--- src/rtl/gDefine.sv ---
// Shared vector/register-file definitions for the operand-fetch path.
// Depth, tag width and vector geometry live here so every client of the
// register RAM agrees on them.
package gDefine;

    localparam int VEC_WIDTH = 8;               // lanes per vector
    localparam int LANE_W    = 8;               // bits per lane
    localparam int SIZE      = 2048;            // register RAM depth (entries)
    localparam int SIZE_L    = $clog2(SIZE);    // register address width
    localparam int TAG_W     = 6;               // request tag width
    localparam int N_RD      = 3;               // RAM read ports / operands

    typedef logic [VEC_WIDTH-1:0][LANE_W-1:0] Vector_t;
    typedef logic [VEC_WIDTH-1:0]             Mask_t;
    typedef logic [SIZE_L-1:0]                Addr_t;
    typedef logic [TAG_W-1:0]                 Tag_t;

    // One operand-fetch request: three source registers plus an opaque tag.
    typedef struct packed {
        Addr_t [N_RD-1:0] addr;
        Tag_t             tag;
    } OpReq_t;

endpackage

--- src/rtl/vec_strb_merge.sv ---
// Lane-wise patch of a vector: every lane whose strobe bit is set takes the
// patch value, provided the merge is enabled at all.
module vec_strb_merge
    import gDefine::*;
(
    input  Vector_t i_base,
    input  Vector_t i_patch,
    input  Mask_t   i_strb,
    input  logic    i_en,
    output Vector_t o_vec
);

    // Start from the base vector and overwrite strobed lanes.
    always_comb begin
        // NOTE: the unconditional default keeps every path assigned, so no latch is inferred.
        o_vec = i_base;
        for (int l = 0; l < VEC_WIDTH; l++) begin
            if (i_en && i_strb[l]) begin
                o_vec[l] = i_patch[l];
            end
        end
    end

endmodule

--- src/rtl/operand_fetch.sv ---
// Read-side client of the 3R/1W strobed vector register RAM.
// Two stages: S1 waits out the RAM's registered read, OUT presents the
// operands. Writes seen on the RAM write port are forwarded lane by lane
// so the operands handed to the consumer are never stale.
module operand_fetch
    import gDefine::*;
(
    input  logic              clk,
    input  logic              rst_n,
    input  logic              req_valid,
    output logic              req_ready,
    input  logic [SIZE_L-1:0] req_addr0,
    input  logic [SIZE_L-1:0] req_addr1,
    input  logic [SIZE_L-1:0] req_addr2,
    input  logic [TAG_W-1:0]  req_tag,
    output logic [SIZE_L-1:0] ram_addr0,
    output logic [SIZE_L-1:0] ram_addr1,
    output logic [SIZE_L-1:0] ram_addr2,
    input  Vector_t           ram_d0,
    input  Vector_t           ram_d1,
    input  Vector_t           ram_d2,
    input  logic              wb_wen,
    input  logic [SIZE_L-1:0] wb_waddr,
    input  Vector_t           wb_din,
    input  Mask_t             wb_strb,
    output logic              out_valid,
    input  logic              out_ready,
    output Vector_t           out_op0,
    output Vector_t           out_op1,
    output Vector_t           out_op2,
    output logic [TAG_W-1:0]  out_tag
);

    OpReq_t          w_req;
    Vector_t         w_ram_d    [N_RD];
    Addr_t           w_ram_addr [N_RD];
    Vector_t         w_fwd_op   [N_RD];
    Vector_t         w_s1_op    [N_RD];
    Vector_t         w_hold_op  [N_RD];
    logic            w_s1_adv;
    logic            w_s1_load;

    logic            r_s1_valid;
    OpReq_t          r_s1;
    logic            r_out_valid;
    Vector_t         r_out_op   [N_RD];
    Addr_t           r_out_addr [N_RD];
    Tag_t            r_out_tag;
    logic [N_RD-1:0] r_fw_hit;
    Vector_t         r_fw_din;
    Mask_t           r_fw_strb;

    assign w_req.addr[0] = req_addr0;
    assign w_req.addr[1] = req_addr1;
    assign w_req.addr[2] = req_addr2;
    assign w_req.tag     = req_tag;

    assign w_ram_d[0] = ram_d0;
    assign w_ram_d[1] = ram_d1;
    assign w_ram_d[2] = ram_d2;

    // S1 may move on whenever OUT is empty or being drained this cycle.
    assign w_s1_adv  = !r_out_valid || out_ready;
    assign w_s1_load = r_s1_valid && w_s1_adv;
    assign req_ready = !r_s1_valid || w_s1_adv;

    // Per-port address steering and the three merge points of each operand.
    for (genvar g = 0; g < N_RD; g++) begin : g_port
        // A stalled S1 keeps re-reading its own address so its data stays fresh.
        assign w_ram_addr[g] = (r_s1_valid && !w_s1_adv) ? r_s1.addr[g] : w_req.addr[g];

        // Patch in last cycle's write, which the RAM read could not see.
        vec_strb_merge u_fwd (
            .i_base  (w_ram_d[g]),
            .i_patch (r_fw_din),
            .i_strb  (r_fw_strb),
            .i_en    (r_fw_hit[g]),
            .o_vec   (w_fwd_op[g])
        );

        // Patch in this cycle's write; it is newer than the forwarded one.
        vec_strb_merge u_s1_live (
            .i_base  (w_fwd_op[g]),
            .i_patch (wb_din),
            .i_strb  (wb_strb),
            .i_en    (wb_wen && (wb_waddr == r_s1.addr[g])),
            .o_vec   (w_s1_op[g])
        );

        // Keep held output operands current while the consumer stalls.
        vec_strb_merge u_out_live (
            .i_base  (r_out_op[g]),
            .i_patch (wb_din),
            .i_strb  (wb_strb),
            .i_en    (wb_wen && (wb_waddr == r_out_addr[g])),
            .o_vec   (w_hold_op[g])
        );
    end

    assign ram_addr0 = w_ram_addr[0];
    assign ram_addr1 = w_ram_addr[1];
    assign ram_addr2 = w_ram_addr[2];

    // Record each cycle's write against the addresses being read this cycle.
    always_ff @(posedge clk or negedge rst_n) begin
        if (!rst_n) begin
            r_fw_hit  <= '0;
            r_fw_din  <= '0;
            r_fw_strb <= '0;
        end else begin
            // NOTE: non-blocking assignments make every register here update from pre-edge values.
            for (int i = 0; i < N_RD; i++) begin
                r_fw_hit[i] <= wb_wen && (wb_waddr == w_ram_addr[i]);
            end
            r_fw_din  <= wb_din;
            r_fw_strb <= wb_strb;
        end
    end

    // S1: capture a new request whenever the stage is free to accept one.
    always_ff @(posedge clk or negedge rst_n) begin
        if (!rst_n) begin
            r_s1_valid <= 1'b0;
            r_s1       <= '0;
        end else if (req_ready) begin
            r_s1_valid <= req_valid;
            r_s1       <= w_req;
        end
    end

    // OUT: load from S1, merge live writes while held, drop valid once drained.
    always_ff @(posedge clk or negedge rst_n) begin
        if (!rst_n) begin
            r_out_valid <= 1'b0;
            r_out_tag   <= '0;
            // NOTE: only three vector registers, so clearing them in reset is cheap and gives a defined idle output.
            for (int i = 0; i < N_RD; i++) begin
                r_out_op[i]   <= '0;
                r_out_addr[i] <= '0;
            end
        end else if (w_s1_load) begin
            r_out_valid <= 1'b1;
            r_out_tag   <= r_s1.tag;
            for (int i = 0; i < N_RD; i++) begin
                r_out_op[i]   <= w_s1_op[i];
                r_out_addr[i] <= r_s1.addr[i];
            end
        end else if (r_out_valid && !out_ready) begin
            for (int i = 0; i < N_RD; i++) begin
                r_out_op[i] <= w_hold_op[i];
            end
        end else if (out_ready) begin
            r_out_valid <= 1'b0;
        end
    end

    assign out_valid = r_out_valid;
    assign out_tag   = r_out_tag;
    assign out_op0   = r_out_op[0];
    assign out_op1   = r_out_op[1];
    assign out_op2   = r_out_op[2];

endmodule
--- config.mk ---
export PLATFORM = asap7
export DESIGN_NAME = operand_fetch
export DESIGN_NICKNAME = d
export VERILOG_FILES = /design/src/rtl/gDefine.sv /design/src/rtl/vec_strb_merge.sv /design/src/rtl/operand_fetch.sv
export SDC_FILE = /design/constraint.sdc
export NUM_CORES = 1
export LEC_CHECK = 0
export ABC_AREA = 1
export BUFFER_PORTS_ARGS = -buffer_cell BUFx2_ASAP7_75t_R
export CAP_MARGIN = 20
export CORE_ASPECT_RATIO = 0.6
export CORE_MARGIN = 1
export CORE_UTILIZATION = 30
export CORNER = TC
export CTS_CLUSTER_DIAMETER = 40
export DETAILED_ROUTE_END_ITERATION = 16
export GPL_TIMING_DRIVEN = 0
export PLACE_DENSITY = 0.6
export SLEW_MARGIN = 20
export SYNTH_ARGS = -nofsm -noshare
export SYNTH_HDL_FRONTEND = slang
export SYNTH_SLANG_ARGS = --single-unit
--- constraint.sdc ---
# times in ps, capacitances in fF
create_clock -name clk -period 540 [get_ports clk]
set_clock_uncertainty 5 [all_clocks]
set_input_delay 162 -clock clk [delete_from_list [all_inputs] [get_ports clk]]
set_output_delay 162 -clock clk [all_outputs]
set_load 1 [all_outputs]
**After elaboration in Yosys (flattened, before gate mapping)**

Cells that the tools add are included.

- Register bits: 347
- Output and inout port bits: 233

- Reductions and logical operators: 141
- Equality and inequality tests: 10
- Muxes and demuxes: 80

Operators with widths:

| kind | count |
|---|---|
| $mux 8 | 72 |
| $mux 192 | 2 |
| $eq 11x11->1 | 9 |
| $logic_and 1x1->1 | 84 |
| $reduce_bool 2->1 | 26 |
| $reduce_and 2->1 | 25 |
| $mux 11 | 3 |
| $logic_not 1->1 | 4 |
| $mux 1 | 3 |
| $logic_or 1x1->1 | 2 |
| $ne 2x2->1 const B | 1 |

**Depth between registers and ports, before layout**

Gate-level depths: netlist of the first run.

- Depth in word-level cells: 7
- Depth in mapped cells: 12
- Depth with buffers taken out: 11

**Hierarchy**

A second synthesis of the first run with hierarchy kept.

- Cells, all modules: 3642
- Area, all modules: 600.988 µm²

Modules (own cells, without submodules):

| module | area an instance (µm²) | times used | cells each |
|---|---|---|---|
| vec_strb_merge | 39.002 | 9 | 222 |
| operand_fetch | 249.974 | 1 | 1644 |

**Worst setup path after synthesis of the first run**

OpenSTA, ideal clock, no wires.

- Path type: input to output
- Start: input out_ready
- End: output req_ready
- Path slack: 73.9 ps
- Arrival time: 299.1 ps
- Stages on the path: 5
- Path through: NOR2x2 > NAND2x2 > BUFx4f > BUFx4f > BUFx2

- Word-level cells in the longest chain between the ends: 2

Ends and longest elaborated chain:

| item | line | RTL |
|---|---|---|
| start, declared | operand_fetch.sv:27 | `input logic out_ready,` |
| $logic_or 1x1->1 | operand_fetch.sv:63 | `assign w_s1_adv = !r_out_valid \|\| out_ready;` |
| $logic_or 1x1->1 | operand_fetch.sv:65 | `assign req_ready = !r_s1_valid \|\| w_s1_adv;` |
| end, declared | operand_fetch.sv:11 | `output logic req_ready,` |

No other way between the ends.

**Final worst setup path of the first run**

Same ends and word-level chain as after synthesis.

==> reports/qor.yml, run 1 <==
run_status:
  status: "complete, no violations"
global_routing:
  grt_max_degree: 80
  grt.busiest_layer: "M2"
  grtUsagem2_pct: 26.5
  grtUsageTotal_pct: 11.0
  use_m4_pct: 4.30
  grt_pass1_wl_mm: 16.1
  grt_pass1_vias: 23200
  grtUsagem3_pct: 19.6
  gr-total-overflow: 0
sta:
  whs_ps: 52.9
  setup_ws_ps: 8.34
  worstMarginPinSlew_ps: 177
  fin_tns_setup_ps: 0
  report.final.slew_viol_count: 0
  hold_viol: 0
  fin_crit_sh_pct: 98.5
  max_freq_ghz: 1.88
  grt_setup_unrepaired: "false"
  slew_headroom_pct: 44.6
  layout_min_cycle_time_ps: 532
  finalSetupViolCount: 0
clocking:
  cts_buffer_depth: 3
  tritoncts: "done"
  clkTransAtPathRegs_ps: 20
  clock-sinks: 347
  cts_max_level: 1
  hold_buffers: 0
  root_buffer: "BUFx16f"
  clk_latency_ps: 85
  cts_buffers: 21
floorplanning:
  start_util_pct: 30.1
  die_h_microns: 27.7
  die-area_sq_um: 1250
  num_rows: 95
  ios: 552
  die_w_microns: 44.9
  core_area_sq_um: 1100
synth:
  yosysTopAreaCellShare_pct: 39.7
  synth_area_leaders: "DFFASRHQNx1 (40%), NOR2x1 (13%), OAI21x1 (13%)"
  yosysWarnings: 1
  yosys.area.top_type: "DFFASRHQNx1"
  synth_cell_type_count: 36
  ys_ff_latch: 347
  syn_avg_cell_area_sq_um: 0.134
  async_flop_share_pct: 100
  synth_area_sq_um: 331
  synth_seq_area_share_pct: 39.7
  syn_inst: 2467
  ys.flop_type: "DFFASRHQNx1"
critical_path:
  critPathKind: "in -> out"
  end_kind: "primary output"
  start_kind: "primary input"
  crit_required_ps: 373
  max_stage_delay_ps: 34
  crit_path_cell_trace: "BUFx2, NOR2x2, NAND2x2, BUFx6f, BUFx4f, BUFx3, BUFx2"
  r2r_setup_slack_ps: 132
  crit_slowest_cell: "BUFx6f"
  cp_common_cell: "BUFx2"
  crit_fanout: 10
  arrival_ps: 365
routing:
  dr.pass1.iters: 4
  routedWlPerCell_microns: 3.22
  via_per_inst: 7.35
  ant_nets: 0
  drt_iter0_drc: 414
  routed_wirelength_mm: 11.7
  vias: 26700
  drc: 0
layout:
  area_growth_pct: 22.9
  postLayoutCoreUtil_pct: 37.0
  final_common_cell: "BUFx2"
  fin_cells: 3638
  antenna_cells: 0
  drive_above_1_share_pct: 23.5
  mostFrequentLayoutCells: "BUFx2 (588), NOR2x1 (497), OAI21x1 (357)"
  final_nets: 3705
run:
  maxCapViolations: 0
placed_design:
  place_inst: 3599
  gp_congestion: 0.587
  pre_cts_slack_ps: -10.8
  port_buffers: 543
  place_hpwl_mm: 9.32
power_and_ir_drop:
  p_per_area_nw_per_um2: 5950
  leakagePower_nw: 263
  irDropWorstVdd_mv: 2.70
worst_hold_path:
  min_path_type: "reg -> reg"
==> worst max-delay path: cells and delay by family <==
kind                   cells  cell delay (ps)
and+or+nand+nor            2               51
buffers and inverters      5              143
==> stage by stage <==
step	power [mW]	instance area, sq um
after global placement	1.72	393
after floorplan	1.43	347
after global routing	2.51	407
final	2.42	407
after detailed placement	1.72	395
after CTS	2.44	407
==> logic make-up (layout without fill, tap and decap cells) <==
| kind of cell | count (synthesis) | count (layout) | synth area share, % |
|---|---|---|---|
| flops | 347 | 347 | 39.7 |
| xor+xnor | 77 | 77 | 3.75 |
| buf+inv | 353 | 940 | 6.10 |
| other cells | 1 | 347 | 0.0132 |
| compound gates | 787 | 787 | 25.8 |
| simple gates | 902 | 902 | 24.6 |
==> flip-flops by register name, indices dropped and copies added (netlist names) <==
| signal | cells |
|---|---|
| out_op2 | 64 |
| out_op0 | 64 |
| r_fw_hit | 3 |
| r_fw_strb | 8 |
| out_valid | 1 |
| out_op1 | 64 |
| r_s1_valid | 1 |
| r_out_addr | 33 |
| r_s1 | 39 |
| out_tag | 6 |
| r_fw_din | 64 |
==> cell usage after synthesis, types with 8 or more instances <==
master	instances
OR3x1	17
OAI21x1	357
AOI21x1	188
BUFx2	46
NOR2x1	497
NAND2x2	8
AND2x2	24
NAND3x1	11
INVx1	265
AO21x1	227
XOR2x2	43
NAND2x1	323
DFFASRHQNx1	347
XNOR2x2	29
BUFx6f	15
==> layout make-up <==
class | count | area, sq um
Buffer | 78 | 8.12
Tap cell | 238 | 6.94
Inverter | 275 | 12.3
Fill cell | 5478 | 693
Tie cell | 347 | 15.2
Multi-Input combinational cell | 1766 | 180
Sequential cell | 347 | 132
Clock buffer | 28 | 9.94
Clock inverter | 9 | 1.06
Timing Repair Buffer | 550 | 42.0
==> worst paths after layout <==
path,start,cells after the start,endpoint
setup / recovery,out_ready,7,req_ready
hold / removal,r_out_addr[19],1,r_out_addr[19]
setup reg to reg,out_valid,9,out_op0[55]
hold reg to reg,r_out_addr[19],1,r_out_addr[19]
max in group asynchronous,rst_n,3,out_op2[13]
min in group asynchronous,rst_n,1,r_s1[23]
==> metal layers <==
layer	vias to the layer above	routed length, microns
M5	14	758
M7	-	0
M4	471	1360
M1	9384	-
M2	14900	4590
M6	0	14
M3	1998	4970
==> report_power, final <==
part	internal (mW)	total [mW]	leakage, nW	switching [mW]
Clock	0.420	0.718	17.0	0.298
Combinational	0.335	0.852	184	0.517
Sequential	0.786	0.853	61.6	0.0673
Total	1.54	2.42	263	0.883
==> what timing repair did <==
action / in CTS / in global routing
setup buffers: 1 / 2
hold endpoints to repair: 0 / 0
setup endpoints to repair: 5 / 14
pin swaps: 3 / 2
resized for setup: 12 / 1
Power figures use the tool's default switching activity.
==> run 2: changes to the inputs <==
Settings changed: BUFFER_PORTS_ARGS -buffer_cell BUFx2_ASAP7_75t_R to unset, DONT_BUFFER_PORTS set to 1, PLACE_DENSITY 0.6 to 0.55.
==> reports/qor.yml, run 2 (synthesis gave the netlist of run 1 again) <==
critical_path:
  crit_path_cell_trace: "NOR2x2, NAND2x2, BUFx4f, BUFx4f, BUFx2"
  r2r_end: "out_op2[39]"
  end_kind: "primary output"
  cp_common_cell: "BUFx4f"
  crit_slowest_cell: "DFFASRHQNx1"
  crit_fanout: 10  # unchanged
  start_kind: "flop"
  r2r_cells: 8  # -1
  critPathKind: "reg -> out"
  r2r_setup_slack_ps: 140  # +8 ps
  arrival_ps: 345  # -20 ps
  r2r-start: "out_valid"
  max_stage_delay_ps: 73  # +39 ps
  cp_top_family: "buffers and inverters"
  crit_buf_inv: 3  # -2
  crit_required_ps: 373  # about the same
clocking:
  clk_latency_ps: 86  # about the same
  cts_setup_buffers: 0  # -1
  cts_buffer_depth: 3  # unchanged
  clock-sinks: 347  # unchanged
  cts_buffers: 21  # unchanged
  tritoncts: "done"
  hold_buffers: 0  # unchanged
  cts_resized: 0  # -12
  cts_max_level: 1  # unchanged
  root_buffer: "BUFx16f"
  clkTransAtPathRegs_ps: 16  # -4 ps
worst_hold_path:
  min_path_cells: 1  # unchanged
  hold_path_end: "r_out_addr[8]"
  hold_start: "r_out_addr[8]"
  min_path_type: "reg -> reg"
sta:
  fin_tns_setup_ps: 0  # unchanged
  whs_ps: 53.8  # +0.864 ps
  fin_crit_sh_pct: 94.8  # -3.7 points
  hold_viol: 0  # unchanged
  max_freq_ghz: 1.95  # +3.9%
  setup_ws_ps: 28.2  # +19.9 ps
  worstMarginPinSlew_ps: 232  # +55.1 ps
  slew_headroom_pct: 27.4  # -17 points
  grt_setup_unrepaired: "false"
  finalSetupViolCount: 0  # unchanged
  layout_min_cycle_time_ps: 512  # -19.9 ps
  report.final.slew_viol_count: 0  # unchanged
power_and_ir_drop:
  irDropWorstVdd_mv: 3.31  # +22%
  p_per_area_nw_per_um2: 6210  # +4.4%
  p_total_mw: 2.28  # -5.8%
  leakagePower_nw: 226  # -14%
layout:
  drive_above_1_share_pct: 8.72  # -15 points
  final.fill_count: 5351  # -2.3%
  mostFrequentLayoutCells: "NOR2x1 (497), OAI21x1 (357), DFFASRHQNx1 (347), TIEHIx1 (347), NAND2x1 (323)"
  final_nets: 3161  # -15%
  antenna_cells: 0  # unchanged
  final_common_cell: "NOR2x1"
  area_growth_pct: 10.9
routing:
  dr.pass1.iters: 4  # unchanged
  m3WireLength_mm: 4.52  # -9.1%
  drc: 0  # unchanged
  vias: 23800  # -11%
  wl_m2_mm: 4.46  # -2.9%
  via_per_inst: 7.69  # +4.7%
  routedWlPerCell_microns: 3.66  # +14%
  wl_m4_mm: 1.31  # -3.7%
  ant_nets: 0  # unchanged
  routed_wirelength_mm: 11.3  # -3.2%
  drt_iter0_drc: 348  # -16%
global_routing:
  grtUsageTotal_pct: 10.6  # -0.39 points
  grt_pass1_wl_mm: 15.3  # -5.2%
  grt_max_degree: 130  # +63%
  grt_pass1_vias: 20200  # -13%
  gr-total-overflow: 0  # unchanged
floorplanning:
  die-area_sq_um: 1250  # unchanged
  start_util_pct: 30.1  # unchanged
  core_area_sq_um: 1100  # unchanged
  ios: 552  # unchanged
  die_h_microns: 27.7  # unchanged
  die_w_microns: 44.9  # unchanged
  num_rows: 95  # unchanged
placed_design:
  gp_congestion: 0.576  # -1.7%
  port_buffers: 0  # -100%
  pre_cts_slack_ps: 36.4  # +47.2 ps
  place_hpwl_mm: 8.82  # -5.4%
run_status:
  status: "complete, no violations"
run:
  maxCapViolations: 0  # unchanged
==> run 2: cell count changes in the layout (fill, tap and decap cells not counted), moves of 3 or more <==
| cell | change |
|---|---|
| AND2x2 | +4 |
| NAND2x1 | +5 |
| BUFx8 | +3 |
| BUFx2 | -542 |
| NAND2x2 | -5 |
| BUFx3 | -4 |
| AND2x4 | -4 |
==> run 2: worst register-to-register path, stage delays in order (launching register included) <==
cell	delay, ps
DFFASRHQNx1	73
NOR2x2	33
NOR2x2	26
INVx2	24
BUFx3	47
BUFx3	54
AOI21x1	72
OAI21x1	27
OAI21x1	17
==> run 2: per-stage QoR <==
step	cell area, sq um	util [%]	std cells
2_1_floorplan	347	-	2813
3_3_place_gp	353	32.1	3051
3_5_place_dp	355	32.3	3054
4_1_cts	366	33.3	3091
5_1_grt	367	33.4	3094
6_report	367	33.4	3094
==> run 2: how the worst max path moves through the flow <==
stage	start	endpoint	slack [ps]	depth (start not counted)
after global routing	out_valid	ram_addr2[4]	8	6
after detailed placement	out_ready	ram_addr2[4]	36	6
after global placement	out_ready	ram_addr2[4]	34	6
final	out_valid	req_ready	28	5
after CTS	out_valid	ram_addr2[4]	12	6
after floorplan	out_ready	req_ready	74	5
==> run 2: final cells by class <==
type	count	area (sq um)	share of cell area (%)
flip-flops and latches	347	132	35.8
repair buffers	6	2.62	0.714
tie cells	347	15.2	4.13
multi-input cells	1766	180	48.9
inverters	275	12.3	3.34
well taps	238	6.94	1.89
plain buffers	78	7.95	2.16
clock buffers	31	10.7	2.91
clock inverters	6	0.583	0.159
==> run 2: per-layer routing <==
metal | up-vias | share of wire, % | GRT usage, %
M1 | 8295 | - | -
M6 | 2 | 0 | 0
M5 | 4 | 9.1 | 5.24
M3 | 1638 | 40 | 17.6
M4 | 485 | 12 | 4.84
M7 | - | 0.018 | 0
M2 | 13400 | 39 | 25.2
==> run 2: power by group <==
group / internal (mW) / switching, mW
Clock: 0.446 / 0.297
Sequential: 0.786 / 0.0671
Combinational: 0.230 / 0.457
Total: 1.46 / 0.821
